[src/rtl/sram_arbiter_if.sv]
// Request, CPU, SRAM-side and status signals of the shared-SRAM access scheduler.
// The slave modport is the arbiter; the master modport is its environment (requesters and sram64k).
interface sram_arbiter_if #(
    parameter int unsigned ADDR_W = 16,
    parameter int unsigned DATA_W = 8
);
    logic              load_done;
    logic              halt;

    logic              flash_req;
    logic              flash_we;
    logic [ADDR_W-1:0] flash_addr;
    logic [DATA_W-1:0] flash_wdata;
    logic              flash_ack;

    logic              diag_req;
    logic              diag_we;
    logic [ADDR_W-1:0] diag_addr;
    logic [DATA_W-1:0] diag_wdata;
    logic              diag_ack;

    logic              cpu_sel;
    logic              cpu_we;
    logic [ADDR_W-1:0] cpu_addr;
    logic [DATA_W-1:0] cpu_wdata;

    logic [DATA_W-1:0] rdata;
    logic [ADDR_W-1:0] ram_addr;
    logic [DATA_W-1:0] ram_wdata;
    logic              ram_cs;
    logic              ram_we;
    logic [DATA_W-1:0] ram_rdata;
    logic              busy;

    modport slave (
        input  load_done, halt,
        input  flash_req, flash_we, flash_addr, flash_wdata,
        output flash_ack,
        input  diag_req, diag_we, diag_addr, diag_wdata,
        output diag_ack,
        input  cpu_sel, cpu_we, cpu_addr, cpu_wdata,
        output rdata, ram_addr, ram_wdata, ram_cs, ram_we,
        input  ram_rdata,
        output busy
    );

    modport master (
        output load_done, halt,
        output flash_req, flash_we, flash_addr, flash_wdata,
        input  flash_ack,
        output diag_req, diag_we, diag_addr, diag_wdata,
        input  diag_ack,
        output cpu_sel, cpu_we, cpu_addr, cpu_wdata,
        input  rdata, ram_addr, ram_wdata, ram_cs, ram_we,
        output ram_rdata,
        input  busy
    );
endinterface

[src/rtl/sram_arbiter.sv]
// Registered access scheduler for the shared 64 KB SRAM: one owner per IDLE->ISSUE->CAPTURE cycle,
// chosen among the flash loader, the CPU (reads and shadowed writes) and halted-CPU diagnostics.
module sram_arbiter #(
    parameter int unsigned ADDR_W = 16,
    parameter int unsigned DATA_W = 8
) (
    input  logic          clk,
    input  logic          reset,
    sram_arbiter_if.slave bus
);
    typedef enum logic [1:0] {IDLE, ISSUE, CAPTURE} state_t;
    typedef enum logic [2:0] {OWN_NONE, OWN_FLASH, OWN_DIAG, OWN_CPU_RD, OWN_CPU_WR} owner_t;
    typedef struct packed {
        logic              we;
        logic [ADDR_W-1:0] addr;
        logic [DATA_W-1:0] wdata;
    } acc_t;

    state_t            state, state_n;
    owner_t            owner, owner_n;
    logic              acc_we, acc_we_n;
    logic [ADDR_W-1:0] ram_addr_q, ram_addr_n;
    logic [DATA_W-1:0] ram_wdata_q, ram_wdata_n;
    logic              ram_cs_q, ram_cs_n;
    logic              ram_we_q, ram_we_n;
    logic [DATA_W-1:0] rdata_q, rdata_n;
    logic              flash_ack_q, flash_ack_n;
    logic              diag_ack_q, diag_ack_n;
    logic              busy_q, busy_n;
    logic              cpu_wr_pend, wr_pend_n;
    logic [ADDR_W-1:0] shadow_addr, shadow_addr_n;
    logic [DATA_W-1:0] shadow_wdata, shadow_wdata_n;
    logic              cpu_sel_q, cpu_we_q;
    logic              load_seen;

    logic              loaded;
    logic              cpu_fall;
    logic              wr_pending;
    logic              grant;
    owner_t            gnt_owner;
    acc_t              gnt_acc;

    // load_done is sticky so the flash loader can never regain the SRAM
    assign loaded     = bus.load_done || load_seen;
    assign cpu_fall   = loaded && cpu_sel_q && cpu_we_q && !bus.cpu_sel;
    // A write whose cpu_sel falls this very cycle already outranks diag
    assign wr_pending = cpu_wr_pend || cpu_fall;

    // Owner selection; a requester whose ack is high this cycle is masked
    always_comb begin : arbitrate
        grant     = 1'b0;
        gnt_owner = OWN_NONE;
        gnt_acc   = '0;
        if (!loaded) begin
            if (bus.flash_req && !flash_ack_q) begin
                grant     = 1'b1;
                gnt_owner = OWN_FLASH;
                gnt_acc   = {bus.flash_we, bus.flash_addr, bus.flash_wdata};
            end
        end else if (wr_pending) begin
            grant     = 1'b1;
            gnt_owner = OWN_CPU_WR;
            gnt_acc   = {1'b1, shadow_addr, shadow_wdata};
        end else if (!bus.halt) begin
            if (bus.cpu_sel && !bus.cpu_we) begin
                grant     = 1'b1;
                gnt_owner = OWN_CPU_RD;
                gnt_acc   = {1'b0, bus.cpu_addr, bus.cpu_wdata};
            end
        end else if (bus.diag_req && !diag_ack_q) begin
            grant     = 1'b1;
            gnt_owner = OWN_DIAG;
            gnt_acc   = {bus.diag_we, bus.diag_addr, bus.diag_wdata};
        end
    end

    always_comb begin : next_state
        state_n        = state;
        owner_n        = owner;
        acc_we_n       = acc_we;
        ram_addr_n     = ram_addr_q;
        ram_wdata_n    = ram_wdata_q;
        ram_cs_n       = 1'b0;
        ram_we_n       = 1'b0;
        rdata_n        = rdata_q;
        flash_ack_n    = 1'b0;
        diag_ack_n     = 1'b0;
        wr_pend_n      = cpu_wr_pend;
        shadow_addr_n  = shadow_addr;
        shadow_wdata_n = shadow_wdata;

        unique case (state)
            IDLE: begin
                if (grant) begin
                    state_n     = ISSUE;
                    owner_n     = gnt_owner;
                    acc_we_n    = gnt_acc.we;
                    ram_addr_n  = gnt_acc.addr;
                    ram_wdata_n = gnt_acc.wdata;
                    ram_cs_n    = 1'b1;
                    ram_we_n    = gnt_acc.we;
                end
            end
            ISSUE: begin
                state_n = CAPTURE;
                if (owner == OWN_CPU_WR) wr_pend_n = 1'b0;
            end
            CAPTURE: begin
                if (!acc_we) rdata_n = bus.ram_rdata;
                flash_ack_n = (owner == OWN_FLASH);
                diag_ack_n  = (owner == OWN_DIAG);
                owner_n     = OWN_NONE;
                state_n     = IDLE;
            end
            default: state_n = IDLE;
        endcase

        // Shadow follows the CPU bus during a write; a newer falling edge wins over a stale pend
        if (bus.cpu_sel && bus.cpu_we) begin
            shadow_addr_n  = bus.cpu_addr;
            shadow_wdata_n = bus.cpu_wdata;
        end
        if (cpu_fall) wr_pend_n = 1'b1;

        busy_n = (state_n != IDLE);
    end

    always_ff @(posedge clk or negedge reset) begin : regs
        if (!reset) begin
            state        <= IDLE;
            owner        <= OWN_NONE;
            acc_we       <= 1'b0;
            ram_addr_q   <= '0;
            ram_wdata_q  <= '0;
            ram_cs_q     <= 1'b0;
            ram_we_q     <= 1'b0;
            rdata_q      <= '0;
            flash_ack_q  <= 1'b0;
            diag_ack_q   <= 1'b0;
            busy_q       <= 1'b0;
            cpu_wr_pend  <= 1'b0;
            shadow_addr  <= '0;
            shadow_wdata <= '0;
            cpu_sel_q    <= 1'b0;
            cpu_we_q     <= 1'b0;
            load_seen    <= 1'b0;
        end else begin
            state        <= state_n;
            owner        <= owner_n;
            acc_we       <= acc_we_n;
            ram_addr_q   <= ram_addr_n;
            ram_wdata_q  <= ram_wdata_n;
            ram_cs_q     <= ram_cs_n;
            ram_we_q     <= ram_we_n;
            rdata_q      <= rdata_n;
            flash_ack_q  <= flash_ack_n;
            diag_ack_q   <= diag_ack_n;
            busy_q       <= busy_n;
            cpu_wr_pend  <= wr_pend_n;
            shadow_addr  <= shadow_addr_n;
            shadow_wdata <= shadow_wdata_n;
            cpu_sel_q    <= bus.cpu_sel;
            cpu_we_q     <= bus.cpu_we;
            load_seen    <= loaded;
        end
    end

    assign bus.ram_addr  = ram_addr_q;
    assign bus.ram_wdata = ram_wdata_q;
    assign bus.ram_cs    = ram_cs_q;
    assign bus.ram_we    = ram_we_q;
    assign bus.rdata     = rdata_q;
    assign bus.flash_ack = flash_ack_q;
    assign bus.diag_ack  = diag_ack_q;
    assign bus.busy      = busy_q;
endmodule
[src/flat_wrapper.sv]
// flat-port wrapper written by rule: the top's interface ports become plain ports
module sram_arbiter_flat 
#(
    parameter int unsigned ADDR_W = 16,
    parameter int unsigned DATA_W = 8
)
  (clk, reset, bus_load_done, bus_halt, bus_flash_req, bus_flash_we, bus_flash_addr, bus_flash_wdata, bus_flash_ack, bus_diag_req, bus_diag_we, bus_diag_addr, bus_diag_wdata, bus_diag_ack, bus_cpu_sel, bus_cpu_we, bus_cpu_addr, bus_cpu_wdata, bus_rdata, bus_ram_addr, bus_ram_wdata, bus_ram_cs, bus_ram_we, bus_ram_rdata, bus_busy);
  sram_arbiter_if #(.ADDR_W(ADDR_W), .DATA_W(DATA_W)) bus_i ();
  input  logic clk;
  input  logic reset;
  input wire logic [$bits(bus_i.load_done)-1:0] bus_load_done;
  input wire logic [$bits(bus_i.halt)-1:0] bus_halt;
  input wire logic [$bits(bus_i.flash_req)-1:0] bus_flash_req;
  input wire logic [$bits(bus_i.flash_we)-1:0] bus_flash_we;
  input wire logic [$bits(bus_i.flash_addr)-1:0] bus_flash_addr;
  input wire logic [$bits(bus_i.flash_wdata)-1:0] bus_flash_wdata;
  output wire logic [$bits(bus_i.flash_ack)-1:0] bus_flash_ack;
  input wire logic [$bits(bus_i.diag_req)-1:0] bus_diag_req;
  input wire logic [$bits(bus_i.diag_we)-1:0] bus_diag_we;
  input wire logic [$bits(bus_i.diag_addr)-1:0] bus_diag_addr;
  input wire logic [$bits(bus_i.diag_wdata)-1:0] bus_diag_wdata;
  output wire logic [$bits(bus_i.diag_ack)-1:0] bus_diag_ack;
  input wire logic [$bits(bus_i.cpu_sel)-1:0] bus_cpu_sel;
  input wire logic [$bits(bus_i.cpu_we)-1:0] bus_cpu_we;
  input wire logic [$bits(bus_i.cpu_addr)-1:0] bus_cpu_addr;
  input wire logic [$bits(bus_i.cpu_wdata)-1:0] bus_cpu_wdata;
  output wire logic [$bits(bus_i.rdata)-1:0] bus_rdata;
  output wire logic [$bits(bus_i.ram_addr)-1:0] bus_ram_addr;
  output wire logic [$bits(bus_i.ram_wdata)-1:0] bus_ram_wdata;
  output wire logic [$bits(bus_i.ram_cs)-1:0] bus_ram_cs;
  output wire logic [$bits(bus_i.ram_we)-1:0] bus_ram_we;
  input wire logic [$bits(bus_i.ram_rdata)-1:0] bus_ram_rdata;
  output wire logic [$bits(bus_i.busy)-1:0] bus_busy;
  assign bus_i.load_done = bus_load_done;
  assign bus_i.halt = bus_halt;
  assign bus_i.flash_req = bus_flash_req;
  assign bus_i.flash_we = bus_flash_we;
  assign bus_i.flash_addr = bus_flash_addr;
  assign bus_i.flash_wdata = bus_flash_wdata;
  assign bus_flash_ack = bus_i.flash_ack;
  assign bus_i.diag_req = bus_diag_req;
  assign bus_i.diag_we = bus_diag_we;
  assign bus_i.diag_addr = bus_diag_addr;
  assign bus_i.diag_wdata = bus_diag_wdata;
  assign bus_diag_ack = bus_i.diag_ack;
  assign bus_i.cpu_sel = bus_cpu_sel;
  assign bus_i.cpu_we = bus_cpu_we;
  assign bus_i.cpu_addr = bus_cpu_addr;
  assign bus_i.cpu_wdata = bus_cpu_wdata;
  assign bus_rdata = bus_i.rdata;
  assign bus_ram_addr = bus_i.ram_addr;
  assign bus_ram_wdata = bus_i.ram_wdata;
  assign bus_ram_cs = bus_i.ram_cs;
  assign bus_ram_we = bus_i.ram_we;
  assign bus_i.ram_rdata = bus_ram_rdata;
  assign bus_busy = bus_i.busy;
  sram_arbiter #(.ADDR_W(ADDR_W), .DATA_W(DATA_W)) u_core (.clk(clk), .reset(reset), .bus(bus_i));
endmodule
[config.mk]
export PLATFORM = asap7
export DESIGN_NAME = sram_arbiter_flat
export DESIGN_NICKNAME = d
export VERILOG_FILES = /design/src/rtl/sram_arbiter_if.sv /design/src/rtl/sram_arbiter.sv /design/src/flat_wrapper.sv
export SDC_FILE = /design/constraint.sdc
export NUM_CORES = 1
export LEC_CHECK = 0
export ABC_AREA = 1
export BUFFER_PORTS_ARGS = -buffer_cell BUFx3_ASAP7_75t_R
export CAP_MARGIN = 20
export CORE_ASPECT_RATIO = 0.7
export CORE_UTILIZATION = 42
export CORNER = WC
export CTS_CLUSTER_DIAMETER = 20
export DETAILED_ROUTE_END_ITERATION = 16
export GPL_TIMING_DRIVEN = 0
export HOLD_SLACK_MARGIN = 15.0
export PLACE_DENSITY = 0.74
export SYNTH_ARGS = -nofsm -noshare
export SYNTH_HDL_FRONTEND = slang
export SYNTH_SLANG_ARGS = --single-unit
[constraint.sdc]
# times in ps, capacitances in fF
create_clock -name clk -period 840 [get_ports clk]
set_input_delay 0 -clock clk [delete_from_list [all_inputs] [get_ports clk]]
set_output_delay 0 -clock clk [all_outputs]
set_load 3 [all_outputs]
# After elaboration in Yosys (flattened, before gate mapping)
# Cells that the tools add are included.
# totals
n_memories,0
rom_bits,0
mem_bits_rw,0
in_bits,90
word_cells,77
latch_bits,0
ff_bits,71
# op_classes
multipliers,0
n_eq_ne,6
mux,31
order_cmp,0
div,0
bitwise,1
n_addsub,0
n_shift,0
reduce_logical,22
# ops
operator,count
$mux 25,5
$mux 24,1
$mux 1,16
$mux 3,4
$reduce_and 2->1,4
$reduce_bool 2->1,4
$logic_and 1x1->1,7
$mux 2,3
$pmux 3 s2,1
$logic_not 1->1,4
$pmux 2 s2,1
$eq 3x1->1 const B,1
$eq 3x2->1 const B,1
$eq 3x3->1 const B,1
$eq 2x1->1 const B,1
$eq 2x2->1 const B,1
$logic_not 2->1,1
$logic_or 1x1->1,2
$ne 2x1->1 const B,1
$not 1->1,1

# Logic depth before layout (Yosys ltp)
# Gate-level depths: netlist (run 1).
# logic_depth
ltp_word,10
ltp_mapped,10
depth_no_buf,9

# Worst setup path after synthesis (run 1)
# Ideal clock, no wire load.
# synth_timing
path_type,register to register
startpoint,register u_core.load_seen
endpoint,"register u_core.ram_addr_q[0], in the netlist u_core.bus.ram_addr[0]"
setup_time_ps,36.2
n_path_buf,1
arrival_ps,358.5
period_less_slack_ps,394.7
path_slack_ps,445.3
stages_incl_launch_ff,9
cell_sequence,DFFASRHQNx1 -> NAND2x2 -> NOR2x2 -> INVx2 -> AOI21x1 -> INVx2 -> BUFx3 -> NAND2x1 -> NAND2x1
# synth_between
elab_chain_cells,8
word_cells_on_any_way,10
classes_between,mux: 4; reduce/logical: 6
# synth_lines
item,line_no,source
from (decl),sram_arbiter.sv:34,logic load_seen;
from (signal assigned),sram_arbiter.sv:164,load_seen <= loaded;
$logic_or 1x1->1 (*),sram_arbiter.sv:44,assign loaded = bus.load_done || load_seen;
$logic_and 1x1->1 (3 in a row),sram_arbiter.sv:45,assign cpu_fall = loaded && cpu_sel_q && cpu_we_q && !bus.cpu_sel;
$logic_or 1x1->1,sram_arbiter.sv:47,assign wr_pending = cpu_wr_pend || cpu_fall;
$mux 1,sram_arbiter.sv:60,end else if (wr_pending) begin
$mux 1,sram_arbiter.sv:54,if (!loaded) begin
$reduce_and 2->1 (no line),-,
to (signal assigned),sram_arbiter.sv:151,ram_addr_q <= ram_addr_n;
to (decl),sram_arbiter.sv:22,"logic [ADDR_W-1:0] ram_addr_q, ram_addr_n;"
# Mark *: on every way between the ends. The rest lies on a longest branch, timed or not.
# A chain may end at the register's enable or synchronous reset.

# Worst setup path in the final report (run 1)
# layout_timing
startpoint,register u_core.load_seen
endpoint,"register u_core.ram_wdata_q[1], in the netlist u_core.bus.ram_wdata[1]"
# layout_between
elab_chain_cells,8
word_cells_on_any_way,10
classes_between,mux: 4; reduce/logical: 6
# layout_lines
item,line_no,source
$logic_or 1x1->1 (*),sram_arbiter.sv:44,
$logic_and 1x1->1 (3 in a row),sram_arbiter.sv:45,
$logic_or 1x1->1,sram_arbiter.sv:47,
$mux 1,sram_arbiter.sv:60,
$mux 1,sram_arbiter.sv:54,
$reduce_and 2->1 (no line),-,
to (signal assigned),sram_arbiter.sv:152,ram_wdata_q <= ram_wdata_n;
to (decl),sram_arbiter.sv:23,"logic [DATA_W-1:0] ram_wdata_q, ram_wdata_n;"
# Marked as above.

==> results.toml, run 1 <==
[run_status]
status = "finished, final reports clean"

[yosys]
synth_most_common_cell = "NAND2x1"
ys_seq_area_share_pct = 41.90
ys.flop_type = "DFFASRHQNx1"
ys_seq_elements = 70
netlist_area_um2 = 63.34
synth_cell_types = 22
synth_largest_area_cell = "DFFASRHQNx1"
yosys_warnings = 1
synthArstFlopShare_pct = 100.0
syn-instance-count = 504
synth_common_cells = "NAND2x1 (154), INVx1 (72), DFFASRHQNx1 (70)"
syn_area_per_cell_um2 = 0.1257
synth.top_cell.area_share_pct = 41.90
ys_top_cells_by_area = "DFFASRHQNx1 (42%), NAND2x1 (21%), OAI21x1 (10%), AND3x1 (6.9%), AO21x1 (5.0%)"

[cells_and_area]
syn_to_final_growth_pct = 54.99
fin_area_um2 = 98.17
drive_gt1_share_pct = 43.24
finalNetCount = 1025
diodes = 0
finalNonFillerCells = 1013

[critical_path]
crit_slowest_cell = "DFFASRHQNx1"
crit_path_start = "u_core.load_seen"
cp_max_fo = 10
required_ps = 904
slowest_delay_ps = 103
worst-r2r-setup-slack_ps = 381
path_cells = "NAND2x2 > BUFx3 > BUFx2 > OAI21x1 > OAI21x1 > BUFx2 > NAND2x1 > NAND2x1"
endpoint_kind = "register"
crit_path_start_kind = "register"
critPathKind = "register to register"
r2r-start = "u_core.load_seen"
crit_arrival_ps = 523

[place]
dp_hpwl_mm = 1.171
gp_congestion = 0.5560
postPlaceCellArea_um2 = 80.18
portBuffers = 126
dp.cells = 775

[clock_tree]
cts_resized = 0
cts_setup_buffers = 0
clkLatencyLatePin_ps = 93
clockBufferDepth = 2
ctsHoldBuffers = 161
root_buffer = "BUFx4"
cts_tree = "done"
clkTransAtPathRegs_ps = 35
numCtsBuffers = 9
h-tree-depth = 3
cts.sinks = 70

[hold_path]
hold_start = "bus_diag_addr[10]"
hp-class = "input pin to register"

[route]
vias = 6097
wl_per_cell_um = 1.731
antenna_left = 0
firstDrtPassIters = 3
drt-vias-per-instance = 6.019
wl_mm = 1.754
drc = 0
drt_iter0_drc = 101

[sta]
final_hold_viol_count = 0
rsz0062_at_grt = "no"
setup_viol_count_final = 0
post-route-period-util_pct = 54.66
fin_tns_setup_ps = 0
fmax_mhz = 2178
tightest_slew_ps = 138.9
finalCriticalPeriod_ps = 459.1
finalMaxSlewViolations = 0
relSlewSlack_pct = 56.59
skew_ps = 6.477

[grt]
track_usage_pct = 10.27
grt_max_degree = 30
first_global_vias = 5849
grt_overflow = 0
grt_pass1_wl_mm = 2.704

[power]
powerDensity_nw_per_um2 = 4349
leakage_nw = 1040
irDropWorstVdd_mv = 1.650
fin_total_pwr_mw = 0.4270

[floorplanning]
rows = 37
fp.coreArea_um2 = 146.2
dieArea_um2 = 204.7
fp.dieH_um = 12.27
pin_count = 127
fp.dieW_um = 16.68
initial_core_util_pct = 43.32

[flow_run]
maxCapViolations = 0
-- metal layers --
metal	up-vias	routed length, um	track usage [%]	share of wire, %
M2	3212	639	23.02	36
M6	0	0	0	0
M1	2359	-	-	-
M5	0	86	3.329	4.9
M7	-	0	0	0
M4	91	182	3.532	10
M3	435	846	20.47	48
-- where the power goes --
part	switching, mW	internal, mW
Combinational	0.138	0.118
Clock	0.0267	0.0277
Sequential	0.0106	0.105
Total	0.176	0.250
-- path summary, 6_finish.rpt --
kind | to | cells after the start
max in group asynchronous | u_core.shadow_addr[4] | 7
worst max register to register | u_core.bus.ram_wdata[1] | 8
worst min-delay path | u_core.bus.ram_addr[10] | 7
worst min register to register | u_core.acc_we | 1
worst max-delay path | u_core.bus.ram_wdata[1] | 8
min in group asynchronous | u_core.bus.ram_wdata[4] | 6
-- registers in the layout (all words and copies together) (netlist names), 2 cells and up --
| signal | count |
|---|---|
| u_core.bus.ram_addr | 16 |
| u_core.shadow_addr | 16 |
| u_core.bus.ram_wdata | 8 |
| u_core.bus.rdata | 8 |
| u_core.shadow_wdata | 8 |
| u_core.owner | 3 |
| u_core.state | 2 |
-- per-stage QoR --
stage          setup slack [ps]  hold WS, ps  util [%]
2_1_floorplan             445.3       -28.25         -
3_3_place_gp              401.5        6.130     54.40
3_5_place_dp              396.2        6.619     54.84
4_1_cts                   390.8       -47.89     64.06
5_1_grt                   368.2        17.40     67.15
6_report                  380.9        19.33     67.15
-- area by class of cell --
| cell class | count | area (um2) |
|---|---|---|
| clock buffer | 13 | 1.575 |
| sequential | 70 | 26.54 |
| clock inverter | 2 | 0.1604 |
| tie | 70 | 3.062 |
| buffer | 30 | 2.566 |
| timing repair buffer | 351 | 27.92 |
| fill | 729 | 48.03 |
| tap | 74 | 2.158 |
| multi-input combinational | 326 | 30.75 |
| inverter | 77 | 3.441 |
-- placed cells by master (no fill, tap or decap), drive strengths merged --
cell / n
AND2: 3
AND3: 50
AND4: 3
AO21: 36
AO22: 1
AOI21: 4
BUF: 394
DFFASRHQN: 70
INV: 79
NAND2: 155
NAND3: 1
NOR2: 14
NOR3: 2
OAI21: 55
OAI22: 1
OR5: 1
TIEHI: 70
-- logic make-up (layout without fill, tap and decap cells) --
| kind of cell | count (synthesis) | after routing | share of synthesized area, % |
|---|---|---|---|
| buffers and inverters | 107 | 473 | 9.484 |
| and+or+nand+nor | 229 | 229 | 32.27 |
| DFF | 70 | 70 | 41.90 |
| other | 1 | 70 | 0.06906 |
| AOI/OAI and AO/OA | 97 | 97 | 16.28 |
-- worst max-delay path: cells and delay by family, from the launching register on --
family	cells	cell delay [ps]
buffers and inverters	3	175
DFF	1	103
AOI/OAI and AO/OA	2	64
and+or+nand+nor	3	80
No activity file was read; power rests on OpenSTA's default activity.
==> inputs of run 2 (changes only) <==
==> constraint.sdc (replaced) <==
# times in ps, capacitances in fF
create_clock -name clk -period 456 [get_ports clk]
set_input_delay 0 -clock clk [delete_from_list [all_inputs] [get_ports clk]]
set_output_delay 0 -clock clk [all_outputs]
set_load 3 [all_outputs]
==> results.toml, run 2 (same netlist as run 1, synthesis figures left out) <==
[grt]
first_global_vias = 5833
grt_pass1_wl_mm = 2.692
grt_overflow = 0
grt_max_degree = 30
track_usage_pct = 10.20

[sta]
finalHoldWorstSlack_ps = 19.87
post-route-period-util_pct = 95.79
rsz0062_at_grt = "no"
relSlewSlack_pct = 56.69
tightest_slew_ps = 138.6
finalMaxSlewViolations = 0
final_hold_viol_count = 0
fmax_mhz = 2289
finalCriticalPeriod_ps = 436.8
fin_tns_setup_ps = 0
skew_ps = 6.559
setup_viol_count_final = 0

[floorplanning]
fp.dieW_um = 16.68
initial_core_util_pct = 43.32
fp.dieH_um = 12.27
fp.coreArea_um2 = 146.2
rows = 37
pin_count = 127
dieArea_um2 = 204.7

[power]
powerDensity_nw_per_um2 = 7878
irDropWorstVdd_mv = 3.004
leakage_nw = 1048

[route]
vias = 6148
antenna_left = 0
wl_per_cell_um = 1.730
drc = 0
wl_mm = 1.759
firstDrtPassIters = 4
drt_iter0_drc = 96
drt-vias-per-instance = 6.045

[critical_path]
crit_slowest_cell = "DFFASRHQNx1"
critPathBufInv = 2
cp_max_fo = 10
crit_path_start = "u_core.load_seen"
required_ps = 521
ff2ff_path_depth = 7
crit_arrival_ps = 501
path_cells = "NAND2x2 > BUFx3 > BUFx2 > OAI21x1 > OAI21x1 > NAND2x1 > NAND2x1"
endpoint_kind = "register"
worst-r2r-setup-slack_ps = 19
r2r-start = "u_core.load_seen"
crit_path_end = "u_core.bus.ram_wdata[1]"
critical_path.top_delay_family = "buffers and inverters"
crit_path_start_kind = "register"
critPathKind = "register to register"
r2r-end = "u_core.bus.ram_wdata[1]"
slowest_delay_ps = 104
cp.depth = 7

[clock_tree]
clkTransAtPathRegs_ps = 35
clkLatencyLatePin_ps = 93
h-tree-depth = 3
clockBufferDepth = 2
cts_tree = "done"
root_buffer = "BUFx4"
numCtsBuffers = 9
cts.sinks = 70

[cells_and_area]
layout_common_cells = "BUFx2 (247), NAND2x1 (154), BUFx3 (133)"
finalNetCount = 1029
num-fill-cells = 716
syn_to_final_growth_pct = 55.48
drive_gt1_share_pct = 43.48
diodes = 0
fin_area_um2 = 98.47
final_common_cell = "BUFx2"

[hold_path]
hp-class = "input pin to register"
min_path_cells = 7

[flow_run]
maxCapViolations = 0

[place]
gp_congestion = 0.5560
dp_hpwl_mm = 1.171
portBuffers = 126
postPlaceCellArea_um2 = 80.18

[run_status]
status = "finished, final reports clean"
## run 2: tightest hold or removal path, stage by stage
cell and delay, ps:
BUFx2 23, BUFx3 25, NAND2x1 15, AND3x1 38, OAI21x1 15, NAND2x1 13, NAND2x1 11
## run 2: area by class of cell
cell class / count / area [um2] / share of cell area (%)
Buffer: 30 / 2.581 / 2.621
Timing Repair Buffer: 355 / 28.21 / 28.65
Multi-Input combinational cell: 326 / 30.75 / 31.23
Tap cell: 74 / 2.158 / 2.191
Tie cell: 70 / 3.062 / 3.109
Inverter: 77 / 3.441 / 3.494
Clock inverter: 2 / 0.1604 / 0.1629
Clock buffer: 13 / 1.575 / 1.599
Sequential cell: 70 / 26.54 / 26.95
## run 2: report_power, final
group	internal (mW)	total, mW	switching (mW)
clock network	0.0510	0.101	0.0498
registers	0.193	0.212	0.0197
logic	0.209	0.463	0.252
total	0.453	0.776	0.322
## run 2: how the worst min path moves through the flow
| stage | start | end | slack (ps) |
|---|---|---|---|
| floorplan | reset | u_core.acc_we | -28 |
| global placement | bus_cpu_we | u_core.cpu_we_q | 6 |
| detailed placement | bus_cpu_we | u_core.cpu_we_q | 7 |
| CTS | bus_cpu_we | u_core.cpu_we_q | -48 |
| global route | bus_diag_addr[5] | u_core.bus.ram_addr[5] | 17 |
| finish | bus_diag_addr[10] | u_core.bus.ram_addr[10] | 20 |
## run 2: through the flow
step / util [%] / setup slack (ps) / power [mW] / std cells
2_1_floorplan: - / 61.34 / 0.5208 / 573
3_3_place_gp: 54.40 / 17.49 / 0.6216 / 773
3_5_place_dp: 54.84 / 12.21 / 0.6281 / 775
4_1_cts: 64.01 / 8.133 / 0.7617 / 950
5_1_grt: 67.36 / 9.358 / 0.8060 / 1017
6_report: 67.36 / 19.21 / 0.7758 / 1017
## run 2: timing repair
| action | 4_1_cts | 5_1_grt |
|---|---|---|
| endpoints found under the hold margin | 134 | 29 |
| endpoints found under the setup margin | 0 | 20 |
| hold buffers | 160 | 64 |
| gates resized for setup | 0 | 1 |
| setup buffers | 0 | 3 |
## run 2: metal layers
metal | GRT usage (%) | up-vias | wire length, um
M1 | - | 2367 | -
M3 | 20.30 | 440 | 845
M7 | 0 | - | 0
M2 | 22.80 | 3252 | 643
M6 | 0 | 0 | 0
M4 | 3.570 | 89 | 176
M5 | 3.370 | 0 | 93
==> inputs of run 3 (changes only) <==
--- a/config.mk
+++ b/config.mk
@@ -8,7 +8,7 @@
 export ABC_AREA = 1
 export BUFFER_PORTS_ARGS = -buffer_cell BUFx3_ASAP7_75t_R
 export CAP_MARGIN = 20
-export CORE_ASPECT_RATIO = 0.7
+export CORE_ASPECT_RATIO = 0.5
 export CORE_UTILIZATION = 42
 export CORNER = WC
 export CTS_CLUSTER_DIAMETER = 20
==> results.toml, run 3 (same netlist as run 1, synthesis figures left out) <==
[critical_path]
critPathKind = "register to register"
crit_path_start_kind = "register"
slowest_delay_ps = 104
required_ps = 519
endpoint_kind = "register"
r2r-start = "u_core.load_seen"
crit_path_start = "u_core.load_seen"
crit_slowest_cell = "DFFASRHQNx1"
path_cells = "NAND2x2 > BUFx3 > BUFx2 > OAI21x1 > OAI21x1 > NAND2x1 > NAND2x1"
crit_arrival_ps = 500
cp_max_fo = 10

[hold_path]
hold_start = "bus_flash_wdata[1]"
hp-class = "input pin to register"

[power]
powerDensity_nw_per_um2 = 7857
irDropWorstVdd_mv = 2.333
leakage_nw = 1044

[place]
dp.cells = 763
gp_congestion = 0.5553
dp_hpwl_mm = 1.109
portBuffers = 126
place_ws_ps = 16.61

[cells_and_area]
finalNonFillerCells = 1003
final_common_cell = "BUFx2"
finalNetCount = 1026
syn_to_final_growth_pct = 54.51
diodes = 0
drive_gt1_share_pct = 43.36
layout_common_cells = "BUFx2 (243), NAND2x1 (154), BUFx3 (134)"

[grt]
first_global_vias = 5594
grt_pass1_wl_mm = 2.508
grt_overflow = 0
grt_max_degree = 30
track_usage_pct = 9.501

[floorplanning]
fp.coreArea_um2 = 145.1
rows = 31
initial_core_util_pct = 43.65
pin_count = 127
fp.dieW_um = 19.37
fp.dieH_um = 10.68
dieArea_um2 = 206.9

[sta]
skew_ps = 6.290
tightest_slew_ps = 169.9
fmax_mhz = 2292
final_hold_viol_count = 0
finalMaxSlewViolations = 0
finalCriticalPeriod_ps = 436.3
finalHoldWorstSlack_ps = 15.54
post-route-period-util_pct = 95.68
fin_tns_setup_ps = 0
setup_viol_count_final = 0
rsz0062_at_grt = "no"
relSlewSlack_pct = 46.89
setup_slack_ps = 19.71

[clock_tree]
root_buffer = "BUFx4"
clkTransAtPathRegs_ps = 36
numCtsBuffers = 9
clkLatencyLatePin_ps = 93
clockBufferDepth = 2
h-tree-depth = 3
cts_tree = "done"
cts.sinks = 70

[route]
firstDrtPassIters = 3
dr_wl_m3_um = 840
drt_iter0_drc = 98
m2_length_um = 574
antenna_left = 0
wl_per_cell_um = 1.659
drc = 0
wl_m4_um = 152
wl_mm = 1.664
drt-vias-per-instance = 6.000
vias = 6018

[run_status]
status = "finished, final reports clean"

[flow_run]
maxCapViolations = 0
==> run 3: cell count changes in the layout (fill, tap and decap cells not counted), sizes merged <==
| cell | previous run | this run |
|---|---|---|
| INV | 79 | 81 |
| BUF | 398 | 394 |
==> run 3: cell type report <==
| type | instances | area (um2) |
|---|---|---|
| inverters | 77 | 3.441 |
| clock buffers | 12 | 1.400 |
| tie cells | 70 | 3.062 |
| multi-input cells | 326 | 30.75 |
| fillers | 708 | 47.22 |
| repair buffers | 352 | 27.95 |
| flip-flops and latches | 70 | 26.54 |
| well taps | 62 | 1.808 |
| clock inverters | 4 | 0.3353 |
| plain buffers | 30 | 2.581 |
==> run 3: power breakdown <==
part           switching [mW]  internal [mW]  leakage (nW)
clock                  0.0523         0.0471          29.6
combinational           0.248          0.209           854
sequential             0.0190          0.193           160
total                   0.319          0.449          1040
==> run 3: metal layers <==
layer | GRT usage [%] | share of wire, % | up-vias
M7 | 0 | 0 | -
M1 | - | - | 2362
M5 | 3.537 | 5.7 | 0
M2 | 20.58 | 34 | 3171
M4 | 2.590 | 9.1 | 93
M6 | 0 | 0 | 0
M3 | 19.69 | 50 | 392
==> run 3: path summary, 6_finish.rpt <==
path	to	slack, ps	cells after the start
min reg2reg	u_core.acc_we	82	1
max reg2reg	u_core.bus.ram_wdata[0]	20	7
min	u_core.bus.ram_wdata[1]	16	7
min in group asynchronous	u_core.bus.ram_addr[9]	16	5
max	u_core.bus.ram_wdata[0]	20	7
max in group asynchronous	u_core.bus.rdata[5]	310	6
==> run 3: through the flow <==
| step | instance area, um2 | total power [mW] | util, % |
|---|---|---|---|
| 3_5_place_dp | 79.77 | 0.6257 | 54.98 |
| 5_1_grt | 97.86 | 0.7995 | 67.45 |
| 6_report | 97.86 | 0.7689 | 67.45 |
| 3_3_place_gp | 79.18 | 0.6207 | 54.58 |
| 2_1_floorplan | 66.35 | 0.5208 | - |
| 4_1_cts | 93.02 | 0.7570 | 64.11 |
==> run 3: timing repair <==
item                                    4_1_cts  5_1_grt
setup buffers                                 0        4
hold buffers                                158       62
endpoints found under the hold margin       134       30
gates resized for setup                       0        1
endpoints found under the setup margin        0       20
==> run 3: critical path: cells and delay by family (launching register included) <==
family                 cells  cell delay (ps)
AO/OA/AOI/OAI              2               64
buffers and inverters      2              145
flip-flops                 1              104
AND/OR/NAND/NOR            3               83
